<file path="src/rtl/mem_arbiter.sv">
// -----------------------------------------------------------------------------
// mem_arbiter
//   Two-master to one-slave memory request arbiter. One transfer is in flight
//   at a time. The owner is registered in IDLE and its request is forwarded
//   combinationally to the slave while BUSY. Tie-breaking is round-robin on a
//   last-grant pointer.
//
// Handshake (valid/ready):
//   A master raises mX_valid with stable addr/wdata/wstrb and holds them
//   until mX_ready pulses for one cycle. The slave side sees s_valid held for
//   the whole BUSY period. s_ready completes the transfer in the same cycle,
//   and the owner sees mX_ready/mX_rdata in that cycle. s_ready is ignored
//   outside BUSY.
//
// Ports:
//   clk, rst                 clock, asynchronous active-high reset
//   m0_/m1_ valid/addr/wdata/wstrb   master requests (wstrb 0 = read)
//   m0_/m1_ ready/rdata      completion pulse and read data to each master
//   s_valid/addr/wdata/wstrb request forwarded from the granted master
//   s_ready, s_rdata         slave completion and read data
//   grant                    one-hot owner (01 = m0, 10 = m1, 00 = idle)
//   timeout_err              one-cycle pulse when a transfer is aborted
//
// Build option:
//   MEM_ARB_TIMEOUT_EN  enables the BUSY timeout counter (TIMEOUT_CYCLES).
//   Without it timeout_err is tied low and BUSY waits indefinitely.
// -----------------------------------------------------------------------------
module mem_arbiter #(
  parameter int unsigned TIMEOUT_CYCLES = 255
) (
  input  logic        clk,
  input  logic        rst,
  input  logic        m0_valid,
  input  logic [31:0] m0_addr,
  input  logic [31:0] m0_wdata,
  input  logic [3:0]  m0_wstrb,
  output logic        m0_ready,
  output logic [31:0] m0_rdata,
  input  logic        m1_valid,
  input  logic [31:0] m1_addr,
  input  logic [31:0] m1_wdata,
  input  logic [3:0]  m1_wstrb,
  output logic        m1_ready,
  output logic [31:0] m1_rdata,
  output logic        s_valid,
  output logic [31:0] s_addr,
  output logic [31:0] s_wdata,
  output logic [3:0]  s_wstrb,
  input  logic        s_ready,
  input  logic [31:0] s_rdata,
  output logic [1:0]  grant,
  output logic        timeout_err
);

  typedef enum logic {IDLE = 1'b0, BUSY = 1'b1} state_t;

  state_t state_q, state_d;
  logic   owner_q, owner_d;   // 0 = m0, 1 = m1
  logic   last_q, last_d;     // master granted most recently (completed)

  logic busy;
  logic own_valid;
  logic done;
  logic tmo_hit;
  logic finish;
  logic [31:0] resp;

  assign busy      = (state_q == BUSY);
  assign own_valid = owner_q ? m1_valid : m0_valid;
  // An owner that withdrew its request is never completed, even if s_ready
  // happens to be high in the same cycle.
  assign done      = busy & own_valid & s_ready;

`ifdef MEM_ARB_TIMEOUT_EN
  logic [7:0] cnt_q, cnt_d;
  // s_ready wins over the timeout because tmo_hit requires ~s_ready.
  assign tmo_hit = busy & own_valid & ~s_ready & (cnt_q == 8'(TIMEOUT_CYCLES));
`else
  logic tmo_unused;
  assign tmo_unused = ^TIMEOUT_CYCLES;
  assign tmo_hit    = 1'b0;
`endif

  assign finish = done | tmo_hit;
  assign resp   = done ? s_rdata : 32'hDEADBEEF;

  // Slave-side and master-side outputs, all zero whenever IDLE.
  always_comb begin
    s_valid     = busy;
    s_addr      = 32'h0;
    s_wdata     = 32'h0;
    s_wstrb     = 4'h0;
    grant       = 2'b00;
    if (busy) begin
      s_addr  = owner_q ? m1_addr  : m0_addr;
      s_wdata = owner_q ? m1_wdata : m0_wdata;
      s_wstrb = owner_q ? m1_wstrb : m0_wstrb;
      grant   = owner_q ? 2'b10 : 2'b01;
    end
    m0_ready    = finish & ~owner_q;
    m1_ready    = finish & owner_q;
    m0_rdata    = m0_ready ? resp : 32'h0;
    m1_rdata    = m1_ready ? resp : 32'h0;
    timeout_err = tmo_hit;
  end

  // Next-state logic.
  always_comb begin
    state_d = state_q;
    owner_d = owner_q;
    last_d  = last_q;
`ifdef MEM_ARB_TIMEOUT_EN
    cnt_d   = cnt_q;
`endif
    case (state_q)
      IDLE: begin
        if (m0_valid | m1_valid) begin
          state_d = BUSY;
          // Tie goes to the master that was not granted last.
          owner_d = (m0_valid & m1_valid) ? ~last_q : m1_valid;
`ifdef MEM_ARB_TIMEOUT_EN
          cnt_d   = 8'h0;
`endif
        end
      end
      BUSY: begin
        if (!own_valid) begin
          // Withdrawn request: drop back without touching last-grant.
          state_d = IDLE;
        end else if (finish) begin
          state_d = IDLE;
          last_d  = owner_q;
        end else begin
`ifdef MEM_ARB_TIMEOUT_EN
          cnt_d = cnt_q + 8'h1;
`endif
        end
      end
      default: state_d = IDLE;
    endcase
  end

  always_ff @(posedge clk or posedge rst) begin
    if (rst) begin
      state_q <= IDLE;
      owner_q <= 1'b0;
      last_q  <= 1'b1;   // m0 wins the first tie after reset
`ifdef MEM_ARB_TIMEOUT_EN
      cnt_q   <= 8'h0;
`endif
    end else begin
      state_q <= state_d;
      owner_q <= owner_d;
      last_q  <= last_d;
`ifdef MEM_ARB_TIMEOUT_EN
      cnt_q   <= cnt_d;
`endif
    end
  end

endmodule

</file>
<file path="config.mk">
export PLATFORM = ihp-sg13g2
export DESIGN_NAME = mem_arbiter
export DESIGN_NICKNAME = d
export VERILOG_FILES = /design/src/rtl/mem_arbiter.sv
export SDC_FILE = /design/constraint.sdc
export NUM_CORES = 1
export LEC_CHECK = 0
export BUFFER_PORTS_ARGS = -buffer_cell sg13g2_buf_2
export CORE_ASPECT_RATIO = 1.75
export CORE_MARGIN = 20
export CORE_UTILIZATION = 32
export DETAILED_ROUTE_END_ITERATION = 7
export PLACE_DENSITY_LB_ADDON = 0.08
export SLEW_MARGIN = 10
export SYNTH_ARGS = -nofsm -noshare
export SYNTH_HDL_FRONTEND = slang
export SYNTH_SLANG_ARGS = --single-unit
</file>
<file path="constraint.sdc">
create_clock -name clk -period 0.95 [get_ports clk]
set_input_delay 0.095 -clock clk [delete_from_list [all_inputs] [get_ports clk]]
set_output_delay 0.095 -clock clk [all_outputs]
set_load 0.01 [all_outputs]
</file>
<file path="ihp-sg13g2_excerpts/config.mk">
# Excerpt of ihp-sg13g2/config.mk
# A value set with ?= is a default, which the design's own settings replace.
export DONT_USE_CELLS += \
sg13g2_lgcp_1 \
sg13g2_sighold \
sg13g2_slgcp_1 \
sg13g2_dfrbp_2
export IO_PLACER_V ?= Metal2
export IO_PLACER_H ?= Metal3
export CORE_MARGIN ?= 17.5
export PLACE_DENSITY ?= 0.65
export MIN_ROUTING_LAYER    ?= Metal2
export MAX_ROUTING_LAYER    ?= Metal5
</file>
<file path="ihp-sg13g2_excerpts/tech.lef">
# Excerpt of ihp-sg13g2/lef/sg13g2_tech.lef
LAYER Metal2
  TYPE ROUTING ;
  DIRECTION VERTICAL ;
  PITCH 0.48 ;
  WIDTH 0.20 ;
END Metal2
LAYER Metal3
  TYPE ROUTING ;
  DIRECTION HORIZONTAL ;
  PITCH 0.42 ;
  WIDTH 0.20 ;
END Metal3
LAYER Metal4
  TYPE ROUTING ;
  DIRECTION VERTICAL ;
  PITCH 0.48 ;
  WIDTH 0.20 ;
END Metal4
LAYER Metal5
  TYPE ROUTING ;
  DIRECTION HORIZONTAL ;
  PITCH 0.42 ;
  WIDTH 0.20 ;
END Metal5
# Excerpt of ihp-sg13g2/lef/sg13g2_stdcell.lef
SITE CoreSite
  CLASS CORE ;
  SIZE 0.48 BY 3.78 ;
END CoreSite
</file>
<file path="ihp-sg13g2_excerpts/setRC.tcl">
# Excerpt of ihp-sg13g2/setRC.tcl
# kohm/um and pF/um, for estimates until the routed wires are extracted.
set_layer_rc -layer Metal2 -resistance 2.53519E-03 -capacitance 1.69121E-04
set_layer_rc -layer Metal3 -resistance 1.54329E-03 -capacitance 1.82832E-04
set_layer_rc -layer Metal4 -resistance 6.31424E-04 -capacitance 1.66454E-04
set_layer_rc -layer Metal5 -resistance 6.84051E-04 -capacitance 8.57431E-05
set_wire_rc -signal -resistance 2.07259E-03 -capacitance 1.73072E-04
set_wire_rc -clock -resistance 2.48603E-03 -capacitance 1.44812E-04
</file>
<file path="ihp-sg13g2_excerpts/cells.lib">
/* An excerpt, not the whole library; the values are those that the flow read. Cells: for some kinds
   of gate, the type with the most total area after synthesis (run 1). Some cells of the worst setup
   path after synthesis (run 1) are included. Delay tables are given for some arcs of that path, cut
   to the rows and columns near its slews and loads. The other tables are samples, cut to their
   first index points. Everything else is left out. */
/* ihp-sg13g2/lib/sg13g2_stdcell_typ_1p20V_25C.lib */
library (sg13g2_stdcell_typ_1p20V_25C) {
  delay_model : table_lookup;
  capacitive_load_unit (1,pf);
  leakage_power_unit : "1pW";
  time_unit : "1ns";
  voltage_unit : "1V";
  nom_temperature : 25;
  nom_voltage : 1.2;
  operating_conditions (sg13g2_stdcell_typ_1p20V_25C) {
    process : 1;
    temperature : 25;
    voltage : 1.2;
  }
  power_lut_template (POWER_7x7ds1) {
    variable_1 : input_transition_time;
    variable_2 : total_output_net_capacitance;
  }
  lu_table_template (TIMING_DELAY_7x7ds1) {
    variable_1 : input_net_transition;
    variable_2 : total_output_net_capacitance;
  }
  cell (sg13g2_a21oi_1) {
    area : 9.072;
    cell_leakage_power : 114.477;
    pin (Y) {
      direction : "output";
      function : "!((A1*A2)+B1)";
    }
    pin (A1) {
      direction : "input";
      capacitance : 0.00301392;
    }
    pin (A2) {
      direction : "input";
      capacitance : 0.00304949;
    }
    pin (B1) {
      direction : "input";
      capacitance : 0.00287829;
    }
  }
  cell (sg13g2_and2_1) {
    area : 9.072;
    cell_leakage_power : 137.61;
    pin (X) {
      direction : "output";
      function : "(A*B)";
      timing () {
        related_pin : "B";
        timing_sense : positive_unate;
        timing_type : combinational;
        cell_rise (TIMING_DELAY_7x7ds1) {
          index_1 ("0.0186, 0.0966");
          index_2 ("0.001, 0.0234");
          values ( \
            "0.0708644, 0.139707", \
            "0.101782, 0.171414" \
          );
        }
      }
    }
    pin (A) {
      direction : "input";
      capacitance : 0.00254256;
    }
    pin (B) {
      direction : "input";
      capacitance : 0.00253612;
    }
  }
  cell (sg13g2_and4_1) {
    area : 14.5152;
    pin (X) {
      direction : "output";
      function : "(A*B*C*D)";
      timing () {
        related_pin : "A";
        timing_sense : positive_unate;
        timing_type : combinational;
        cell_rise (TIMING_DELAY_7x7ds1) {
          index_1 ("0.0186, 0.0966");
          index_2 ("0.001, 0.0234");
          values ( \
            "0.113783, 0.19665", \
            "0.14386, 0.227413" \
          );
        }
      }
    }
    pin (A) {
      direction : "input";
      capacitance : 0.00236977;
    }
    pin (B) {
      direction : "input";
      capacitance : 0.00249579;
    }
    pin (C) {
      direction : "input";
      capacitance : 0.00249119;
    }
    pin (D) {
      direction : "input";
      capacitance : 0.00249915;
    }
  }
  cell (sg13g2_buf_8) {
    area : 23.5872;
    cell_leakage_power : 692.69;
    pin (X) {
      direction : "output";
      function : "A";
      timing () {
        related_pin : "A";
        timing_sense : positive_unate;
        timing_type : combinational;
        cell_rise (TIMING_DELAY_7x7ds1) {
          index_1 ("0.0186, 0.0966, 0.174");
          index_2 ("0.001, 0.1872");
          values ( \
            "0.0558704, 0.128711", \
            "0.0936785, 0.167695", \
            "0.118276, 0.194256" \
          );
        }
      }
    }
    pin (A) {
      direction : "input";
      capacitance : 0.00856578;
    }
  }
  cell (sg13g2_dfrbpq_1) {
    area : 48.9888;
    cell_leakage_power : 510.516;
    pin (Q) {
      direction : "output";
      function : "IQ";
      timing () {
        related_pin : "CLK";
        timing_sense : non_unate;
        timing_type : rising_edge;
        cell_rise (TIMING_DELAY_7x7ds1) {
          index_1 ("0.0186, 0.0966");
          index_2 ("0.001, 0.0234");
          values ( \
            "0.156312, 0.221556", \
            "0.193883, 0.259702" \
          );
        }
      }
    }
    pin (CLK) {
      direction : "input";
      capacitance : 0.00276968;
    }
    pin (D) {
      direction : "input";
      capacitance : 0.00141962;
    }
    pin (RESET_B) {
      direction : "input";
      capacitance : 0.00508666;
    }
    ff (IQ,IQN) {
      clear : "RESET_B'";
      clocked_on : "CLK";
      next_state : "D";
    }
  }
  cell (sg13g2_nand2_1) {
    area : 7.2576;
    cell_leakage_power : 81.2456;
    pin (Y) {
      direction : "output";
      function : "!(A*B)";
      internal_power () {
        related_pin : "B";
        rise_power (POWER_7x7ds1) {
          index_1 ("0.0186, 0.0966, 0.174");
          index_2 ("0.001, 0.0234");
          values ( \
            "0.00191815, 0.00206323", \
            "0.00176814, 0.00192937", \
            "0.00188254, 0.00186873" \
          );
        }
      }
    }
    pin (A) {
      direction : "input";
      capacitance : 0.00288593;
    }
    pin (B) {
      direction : "input";
      capacitance : 0.00297812;
    }
  }
}
</file>
# ---- Word level (Yosys, flattened, before mapping)
# Cells that the tools add are included.
dict set report totals {
  reg_bits 3
  input_bits 173
  out_inout_bits 138
  wordCells 31
}
dict set report op_classes {
  n_mux 17
  bitwise 9
  n_reduce_logical 2
}
# op n
set op_table {}
lappend op_table {{two-way mux 32 bit} 7}
lappend op_table {{two-way mux 4 bit} 2}
lappend op_table {{bitwise AND 1 bit} 5}
lappend op_table {{two-way mux 1 bit} 5}
lappend op_table {{two-way mux 2 bit} 2}
lappend op_table {{NOT 1 bit} 3}
lappend op_table {{AND reduction 3 bit} 1}
lappend op_table {{one-hot mux 1 bit (2 select lines)} 1}
lappend op_table {{AND reduction 2 bit} 1}
lappend op_table {{OR 1 bit} 1}

# ---- Logic depth before layout (Yosys ltp)
# Gate-level depths: netlist (run 1).
dict set report logic_depth {
  word_depth 6
  mapped_depth 5
  depth_no_buf 3
}

# ---- Worst setup path after synthesis (run 1)
# OpenSTA, ideal clock, no wires.
dict set report synth_timing {
  path_kind {reg2out}
  start {register owner_q}
  end {output port m1_rdata[23]}
  t_arrival_ps 693
  required_time_ps 855
  path_slack_ps 162
  path_stages_with_launch 6
  path_buffers 3
  cell_sequence {dfrbpq_1 buf_8 and4_1 buf_8 buf_8 and2_1}
}
dict set report synth_between {
  elab_chain_len 5
  elab_cells_between_ends 6
  classes_between {mux (3); bitwise (3)}
}
# item line_no
set synth_rtl {}
lappend synth_rtl {{from (decl)} 58} ;# logic owner_q, owner_d;
lappend synth_rtl {{from (signal assigned)} 153} ;# owner_q <= owner_d;
lappend synth_rtl {{two-way mux 1 bit} 69} ;# assign own_valid = owner_q ? m1_valid : m0_valid;
lappend synth_rtl {{bitwise AND 1 bit (2 in series)} 72} ;# assign done = busy & own_valid & s_ready;
lappend synth_rtl {{bitwise AND 1 bit *} 101} ;# m1_ready = finish & owner_q;
lappend synth_rtl {{named net m1_ready} 43} ;# output logic m1_ready,
lappend synth_rtl {{two-way mux 32 bit *} 103} ;# m1_rdata = m1_ready ? resp : 32'h0;
lappend synth_rtl {{to (decl)} 44} ;# output logic [31:0] m1_rdata,
# The timed path passes the listed nets; every way through them passes the cells marked *.

# ---- Worst setup path in the final report (run 1)
dict set report layout_timing {
  start {register owner_q}
  end {output port m0_rdata[19]}
}
dict set report layout_between {
  elab_chain_len 5
  elab_cells_between_ends 7
  classes_between {mux (3); bitwise (4)}
}
# item line_no
set layout_rtl {}
lappend layout_rtl {{two-way mux 1 bit} 69}
lappend layout_rtl {{bitwise AND 1 bit (2 in series)} 72}
lappend layout_rtl {{two-way mux 32 bit / bitwise AND 1 bit (equally long branches)} {85, 100}}
lappend layout_rtl {{two-way mux 32 bit *} 102} ;# m0_rdata = m0_ready ? resp : 32'h0;
lappend layout_rtl {{to (decl)} 38} ;# output logic [31:0] m0_rdata,
# Every way passes the cells marked *; elsewhere a longest branch is shown, timed or not.

# ---- The excerpt's cells in the synthesized netlist (run 1)
# cell n total_area_um2
set synth_cell_usage {}
lappend synth_cell_usage {nand2_1 136 987.0}
lappend synth_cell_usage {a21oi_1 71 644.1}
lappend synth_cell_usage {and2_1 64 580.6}
lappend synth_cell_usage {dfrbpq_1 3 147.0}
lappend synth_cell_usage {buf_8 6 141.5}
lappend synth_cell_usage {and4_1 1 14.5}
lappend synth_cell_usage {{other types (14)} 41 442.7}
lappend synth_cell_usage {{all cells} 322 2957.5}

# ---- Worst setup path after synthesis (run 1), arc by arc
# OpenSTA, ideal clock, no wires.
dict set report synth_path_start {
  path_kind {reg2out}
  launch_clock_arrival_ns 0.0000
}
# cell pins edges in_slew_ns load_pF cell_delay_ns
set synth_path_arcs {}
lappend synth_path_arcs {dfrbpq_1 {CLK -> Q} {rise -> rise} 0.0000 0.0145 0.1867}
lappend synth_path_arcs {buf_8 {A -> X} {rise -> rise} 0.0691 0.0272 0.0907}
lappend synth_path_arcs {and4_1 {A -> X} {rise -> rise} 0.0292 0.0087 0.1464}
lappend synth_path_arcs {buf_8 {A -> X} {rise -> rise} 0.0609 0.0365 0.0904}
lappend synth_path_arcs {buf_8 {A -> X} {rise -> rise} 0.0333 0.0337 0.0758}
lappend synth_path_arcs {and2_1 {B -> X} {rise -> rise} 0.0308 0.0100 0.1034}
dict set report synth_capture {
  t_arrival_ns 0.6934
  required_time_ns 0.8550
  path_slack_ns 0.1616
}

==> impl_metrics.toml, run 1 <==
[synthesis]
ys_types = 20
synth.most_common_cell = "nand2_1"
synth_nets = 495
ys_ff_latch = 3
netlist_area_mm2 = 0.00296
postSynthCellCount = 322
synth-warning-count = 1
synth_area_leader_cell = "nand2_1"
yosysSeqAreaShare_pct = 4.97
syn_area_per_cell_um2 = 9.18
synthTopCellsByCount = "nand2_1, a21oi_1, and2_1"
synthTopCellsByArea = "nand2_1, a21oi_1, and2_1"
synthFlopType = "dfrbpq_1"
yosysTopAreaCellShare_pct = 33.4

[global_route]
grt_max_degree = 9
track_usage_pct = 11.9
grt_antenna_before_repair = 0
grt_pass1_vias = 3046
grt_pass1_wl_um = 24000
overflow = 0

[cells_and_area]
diodes = 0
final_net_count = 847
drive_gt1_share_pct = 66.6
post-route-util_pct = 82.2
layoutNonFillerInstCount = 673
design_area_mm2 = 0.00721
area_growth_pct = 144

[routing]
avgRoutedWirePerCell_um = 27.4
wl_metal2_um = 9990
drtAntennaViolNets = 0
drcViolationCount = 0
vias = 3321
first_iter_violations = 158
firstDrtPassIters = 4
vias_per_cell = 4.93
metal3_wirelength_um = 7850
drt-total-wl_um = 18400
metal4_length_um = 593

[setup_path]
crit_path_end_kind = "primary output"
cp_data_required_time_ns = 0.85
ff2ff_setup_slack_ns = -0.06
cp-start-kind = "flip-flop"
worst_ep_arrival_time_ns = 0.96
critPathMaxFanout = 6
critPathKind = "flip-flop to primary output"

[timing]
slew_violations = 0
post-route-period-util_pct = 111
fmax_ghz = 0.952
fin_ws_ns = -0.100
worst_pin_slew_ns = 0.130
finClkSkew_ns = 0.000742
drv_fanout = 0
relSlewSlack_pct = 94.8
rsz0062_at_grt = "yes"
period_minus_slack_ns = 1.05
holdWs_ns = 0.122
setup_viol = 115
final_hold_viol_count = 0

[floorplan]
die_y_um = 167
n_tap_cell = 0
io_pins = 311
dieArea_mm2 = 0.0188
rows = 32
initial_core_util_pct = 33.7
coreArea_mm2 = 0.00877
die_w_um = 113

[placement]
portBuffers = 309
place.gp.congestion = 0.652
place_area_mm2 = 0.00598
hpwl_um = 15200
dp_cells = 656

[outcome]
status = "complete, but fails checks"
violations = "negative setup slack"

[clock_tree]
clkTransAtPathRegs_ns = 0.03
cts_tree = "built"
clk_latency_ns = 0.16
hold_buffers = 0
h-tree-depth = 1
cts-root-buf = "buf_4"
numCtsBuffers = 3
clockBufferDepth = 2
cts_sinks = 3

[worst_hold_path]
worstHoldPathType = "primary input to flip-flop"

[power_and_ir_drop]
leakage_nw = 186
peakVddDrop_mv = 16.5
power_per_cell_area_mw_per_mm2 = 874

[flow_run]
drv_cap = 0
==> path summary, 6_finish.rpt <==
path / from / to / depth (start not counted)
min: s_ready / s_valid / 2
max reg2reg: owner_q / s_valid / 10
min in group asynchronous: rst / last_q / 2
max in group asynchronous: rst / s_valid / 2
max: owner_q / m0_rdata[19] / 5
min reg2reg: last_q / last_q / 2
==> placed cells by master, fill, tap and decap left out <==
cell type / n
nor2b_2: 1
nor2_1: 3
nand2_2: 49
and3_2: 1
nand3_1: 1
o21ai_1: 2
nor2b_1: 1
and2_1: 64
buf_2: 318
and4_2: 1
a21oi_2: 30
tielo: 1
inv_2: 1
inv_16: 1
buf_4: 10
inv_1: 2
nand2_1: 87
buf_16: 16
a21oi_1: 41
nor2_2: 1
nor3_1: 1
dfrbpq_1: 2
nand2b_1: 1
buf_8: 18
dfrbpq_2: 1
buf_1: 19
==> report_power, final <==
part           internal (mW)  switching, mW
clock network          0.118         0.0487
registers              0.252         0.0381
logic                   3.18           2.66
==> state kept, by name, summed over array words and instances, names as in the netlist <==
name / count
owner_q: 1
last_q: 1
s_valid: 1
==> critical path: stages, from the launching register on <==
cell,delay (ns)
dfrbpq_2,0.20
nor2b_2,0.07
and3_2,0.23
buf_2,0.12
and2_1,0.09
buf_2,0.09
==> repair_timing <==
action	4_1_cts	5_1_grt
setup buffers	5	9
endpoints found under the setup margin	136	136
endpoints found under the hold margin	0	0
resized for setup	47	112
pin swaps	30	41
gates cloned	0	0
==> stage by stage <==
stage                     TNS, ns  total power, mW  worst slack, ns
after detailed placement   -0.753             4.21           -0.101
after floorplan                 0             2.15            0.162
after global placement          0             4.13          0.00878
final                       -7.24             6.30           -0.100
after CTS                   -6.39             5.01          -0.0830
after global routing       -13.43             6.67           -0.149
==> per-layer routing <==
| metal | up-vias | track usage, % | part of all wire, % |
|---|---|---|---|
| Metal5 | - | 0 | 0 |
| Metal4 | 0 | 0.175 | 3.2 |
| Metal3 | 98 | 17.4 | 43 |
| Metal2 | 1505 | 31.7 | 54 |
| Metal1 | 1718 | - | - |
==> kinds of logic after synthesis <==
logic type / Yosys count / synth area share [%]
compound gates: 73 / 22.4
flops: 3 / 4.97
buf+inv: 34 / 15.8
other cells: 1 / 0.245
simple gates: 211 / 56.6
==> layout make-up <==
class / count / area [um2]
tie: 1 / 7.26
sequential: 3 / 149
timing repair buffer: 378 / 4270
clock inverter: 1 / 5.44
fill: 389 / 1560
clock buffer: 3 / 43.5
inverter: 3 / 47.2
multi-input combinational: 284 / 2680
No activity file was read; power rests on OpenSTA's default activity.
==> inputs of run 2 (changes only) <==
--- a/config.mk
+++ b/config.mk
@@ -6,6 +6,7 @@
 export NUM_CORES = 1
 export LEC_CHECK = 0
 export BUFFER_PORTS_ARGS = -buffer_cell sg13g2_buf_2
+export CAP_MARGIN = 15
 export CORE_ASPECT_RATIO = 1.75
 export CORE_MARGIN = 20
 export CORE_UTILIZATION = 32
==> constraint.sdc (replaced) <==
create_clock -name clk -period 1 [get_ports clk]
set_input_delay 0.1 -clock clk [delete_from_list [all_inputs] [get_ports clk]]
set_output_delay 0.1 -clock clk [all_outputs]
set_load 0.01 [all_outputs]
==> run 2 against run 1 <==
The run still ends with negative setup slack unresolved. Critical path type unchanged. Core utilization down 12 points. Largest cell class unchanged. Register-to-register slack better by 0.24 ns. Die area unchanged. Clock skew about the same. Non-clock buffer count down 11. Via count down 2.9%. Worst hold slack better by 0.011 ns.
==> impl_metrics.toml, run 2 (synthesized netlist as in run 1, its figures left out) <==
[timing]
rsz0062_at_grt = "yes"
period_minus_slack_ns = 1.04
drv_fanout = 0
slew_violations = 0
setup_viol = 51
fmax_ghz = 0.960
fin_tns_setup_ns = -0.909
worst_pin_slew_ns = 0.0901
relSlewSlack_pct = 96.4
holdWs_ns = 0.133
fin_ws_ns = -0.0421
post-route-period-util_pct = 104
final_hold_viol_count = 0
finClkSkew_ns = 0.000936

[setup_path]
ff2ff_setup_slack_ns = 0.18
worst_r2r_path_depth = 5
cp_data_required_time_ns = 0.90
cp-start-kind = "flip-flop"
critPathMaxFanout = 5
cpLargestDelayFamily = "simple AND/OR/NAND/NOR gates"
worst_ep_arrival_time_ns = 0.94
crit_path_frequent_cell = "buf_2"
path_buf_inv = 3
crit_chain = "and4_2 -> buf_8 -> buf_2 -> and2_1 -> buf_2"
crit_path_end_kind = "primary output"
cpMaxStageDelayCell = "dfrbpq_2"
critPathKind = "flip-flop to primary output"
cpPeakStageDelay_ns = 0.22
cp_num_cells = 5

[cells_and_area]
layout_commonest_cell = "buf_2"
drive_gt1_share_pct = 55.7
area_growth_pct = 108
final_cell_mix = "buf_2, nand2_1, a21oi_1"
final_net_count = 836
diodes = 0
post-route-util_pct = 70.1

[placement]
dp_slack_ns = 0.0336
hpwl_um = 15300
portBuffers = 309
place.gp.congestion = 0.645

[power_and_ir_drop]
switching_share_pct = 48.7
power_per_cell_area_mw_per_mm2 = 696
p_total_mw = 4.28
p_clk_share_pct = 3.7
pwr-share-comb_pct = 89.7
p_int_mw = 2.20
p_seq_share_pct = 6.6
peakVddDrop_mv = 20.9
leakage_nw = 215
switching_power_mw = 2.08

[global_route]
grt_max_degree = 9
grt_pass1_vias = 2919
grt_antenna_before_repair = 0
grt_pass1_wl_um = 23100
track_usage_pct = 11.6
overflow = 0

[clock_tree]
clk_latency_ns = 0.15
cts_tree = "built"
cts-root-buf = "buf_4"
h-tree-depth = 1
clkTransAtPathRegs_ns = 0.03
cts_sinks = 3
clockBufferDepth = 2
numCtsBuffers = 3

[routing]
first_iter_violations = 136
vias_per_cell = 4.87
drcViolationCount = 0
vias = 3226
drt-total-wl_um = 17000
firstDrtPassIters = 4
avgRoutedWirePerCell_um = 25.7
drtAntennaViolNets = 0

[outcome]
status = "complete, but fails checks"
violations = "negative setup slack"

[floorplan]
die_y_um = 167
rows = 32
n_tap_cell = 0
dieArea_mm2 = 0.0188
io_pins = 311
die_w_um = 113
initial_core_util_pct = 33.7
coreArea_mm2 = 0.00877

[flow_run]
drv_cap = 0

[worst_hold_path]
worstHoldPathType = "primary input to flip-flop"
holdPathStages = 2
[run 2: changes by cell type in the layout (fill, tap and decap cells not counted), sizes merged]
| cell | before | now |
|---|---|---|
| buf | 381 | 370 |
[run 2: routing by layer]
layer / wire, um / track usage [%]
Metal5: 0 / 0
Metal2: 9170 / 30.7
Metal4: 325 / 0.225
Metal3: 7510 / 17.1
[run 2: cell type report]
cell class	count	area, um2
Sequential cell	3	151
Multi-Input combinational cell	284	2360
Clock inverter	1	5.44
Clock buffer	3	43.5
Fill cell	503	2620
Inverter	3	23.6
Tie cell	1	7.26
Timing Repair Buffer	367	3560
[run 2: worst paths after layout]
path | startpoint | to
worst min register to register | last_q | last_q
worst min-delay path | s_ready | s_valid
worst max register to register | owner_q | last_q
worst max-delay path | owner_q | m1_rdata[21]
max in group asynchronous | rst | owner_q
min in group asynchronous | rst | last_q
[run 2: what timing repair did]
| action | in CTS | in global routing |
|---|---|---|
| hold buffers | 0 | 0 |
| setup buffers | 3 | 6 |
| pin swaps | 6 | 15 |
| setup endpoints to repair | 126 | 129 |
| resized for setup | 27 | 31 |
[run 2: worst reg2reg max path, stage by stage, from the launching register on]
cell and delay [ns]:
dfrbpq_2 0.22, and4_2 0.21, buf_2 0.10, buf_8 0.07
buf_1 0.07, nor3_1 0.04
[run 2: power by group through the flow]
stage	registers [mW]	logic, mW	clock network (mW)
after CTS	0.280	3.61	0.158
final	0.284	3.84	0.157
after global routing	0.291	4.16	0.167
after floorplan	0.266	1.78	0
after detailed placement	0.273	3.52	0
after global placement	0.268	3.47	0
[run 2: through the flow]
step	cell area [um2]	cells
finish	6150	662
global route	6150	662
detailed placement	5810	649
global placement	5810	649
floorplan	2960	322
CTS	5960	656
==> inputs of run 3 (changes only) <==
--- a/config.mk
+++ b/config.mk
@@ -12,6 +12,7 @@
 export CORE_UTILIZATION = 32
 export DETAILED_ROUTE_END_ITERATION = 7
 export PLACE_DENSITY_LB_ADDON = 0.08
+export SKIP_CTS_REPAIR_TIMING = 1
 export SLEW_MARGIN = 10
 export SYNTH_ARGS = -nofsm -noshare
 export SYNTH_HDL_FRONTEND = slang
==> run 3 against run 2 <==
The flow still finishes with violations (negative setup slack). Critical endpoint is now m1_rdata[13]. Non-clock buffer count down 2. Cell area is 0.80% lower. Register-to-register slack barely moved. Clock power about the same. Critical path depth stayed put.
==> impl_metrics.toml, run 3 (synthesized netlist as in run 1, its figures left out) <==
[floorplan]
dieArea_mm2 = 0.0188
coreArea_mm2 = 0.00877
n_tap_cell = 0
io_pins = 311
initial_core_util_pct = 33.7
die_w_um = 113
die_y_um = 167
rows = 32

[routing]
vias_per_cell = 4.83
first_iter_violations = 131
metal3_wirelength_um = 7480
drt-total-wl_um = 16900
vias = 3186
firstDrtPassIters = 4
avgRoutedWirePerCell_um = 25.7
drtAntennaViolNets = 0
metal4_length_um = 363
wl_metal2_um = 9100
drcViolationCount = 0
top_layer_used = "Metal4"

[flow_run]
drv_cap = 0

[outcome]
violations = "negative setup slack"
status = "complete, but fails checks"

[timing]
fin_tns_setup_ns = -1.40
setup_viol = 48
slew_violations = 0
post-route-period-util_pct = 106
period_minus_slack_ns = 1.06
finClkSkew_ns = 0.000259
worst_pin_slew_ns = 0.138
relSlewSlack_pct = 94.5
final_hold_viol_count = 0
fmax_ghz = 0.947
rsz0062_at_grt = "yes"
fin_ws_ns = -0.0558
drv_fanout = 0

[global_route]
grt_max_degree = 9
overflow = 0
track_usage_pct = 11.6
grt_antenna_before_repair = 0
grt_pass1_vias = 2890
grt_pass1_wl_um = 23000

[power_and_ir_drop]
leakage_nw = 217
peakVddDrop_mv = 20.7
power_per_cell_area_mw_per_mm2 = 688

[clock_tree]
h-tree-depth = 1
clockBufferDepth = 2
cts-root-buf = "buf_4"
cts_sinks = 3
numCtsBuffers = 3
clk_latency_ns = 0.15
cts_tree = "built"
clkTransAtPathRegs_ns = 0.03

[cells_and_area]
final_net_count = 834
final-seq-area_um2 = 151
multi_input_area_mm2 = 0.00235
final_cell_mix = "buf_2, nand2_1, a21oi_1"
design_area_mm2 = 0.00610
drive_gt1_share_pct = 55.0
fillers = 500
layoutNonFillerInstCount = 660
area_growth_pct = 106
diodes = 0
layout_commonest_cell = "buf_2"

[setup_path]
crit_start = "owner_q"
path_buf_inv = 3
crit_chain = "and4_2 -> buf_1 -> buf_8 -> and2_1 -> buf_2"
regToRegStartpoint = "owner_q"
cp_num_cells = 5
cpMaxStageDelayCell = "dfrbpq_2"
ff2ff_setup_slack_ns = 0.17
worst_ep_arrival_time_ns = 0.96
critPathKind = "flip-flop to primary output"
cp-start-kind = "flip-flop"
endpoint = "m1_rdata[13]"
critPathMaxFanout = 8
timing.rr.end = "last_q"
cp_data_required_time_ns = 0.90
worst_r2r_path_depth = 5
crit_path_end_kind = "primary output"
cpPeakStageDelay_ns = 0.22
cpLargestDelayFamily = "simple AND/OR/NAND/NOR gates"

[worst_hold_path]
worstHoldPathType = "primary input to flip-flop"

[placement]
hpwl_um = 15300
place.gp.congestion = 0.645
portBuffers = 309
place_area_mm2 = 0.00581
dp_cells = 649
run 3: cell types whose count changed in the layout (fill, tap and decap cells not counted), sizes merged:
cell	change
buf	-2
run 3: final cells by class:
class / count / area share (%)
timing repair buffer: 365 / 57.7
clock inverter: 1 / 0.0893
inverter: 3 / 0.446
sequential: 3 / 2.47
clock buffer: 3 / 0.714
tie: 1 / 0.119
multi-input combinational: 284 / 38.5
run 3: per-stage QoR:
step	setup slack, ns	hold WS (ns)	util (%)	total power, mW
3_3_place_gp	0.0511	0.279	66.3	3.74
4_1_cts	-0.141	0.129	66.9	3.97
2_1_floorplan	0.207	0.181	-	2.05
6_report	-0.0558	0.129	69.5	4.19
5_1_grt	-0.100	0.141	69.5	4.54
3_5_place_dp	0.0336	0.290	66.3	3.80
run 3: power by group:
group          internal, mW  switching [mW]
logic                  1.77            1.97
clock network         0.112          0.0460
registers             0.243          0.0455
total                  2.13            2.07
run 3: metal layers:
metal,GRT usage [%],up-vias
Metal1,-,1693
Metal2,30.5,1411
Metal3,17.0,82
Metal4,0.225,0
Metal5,0,-
run 3: worst min-delay path by stage:
stage	from	to	cells past startpoint
final	s_ready	s_valid	2
after global routing	s_ready	s_valid	2
after detailed placement	s_ready	s_valid	2
after floorplan	s_ready	s_valid	1
after CTS	s_ready	s_valid	2
after global placement	s_ready	s_valid	2
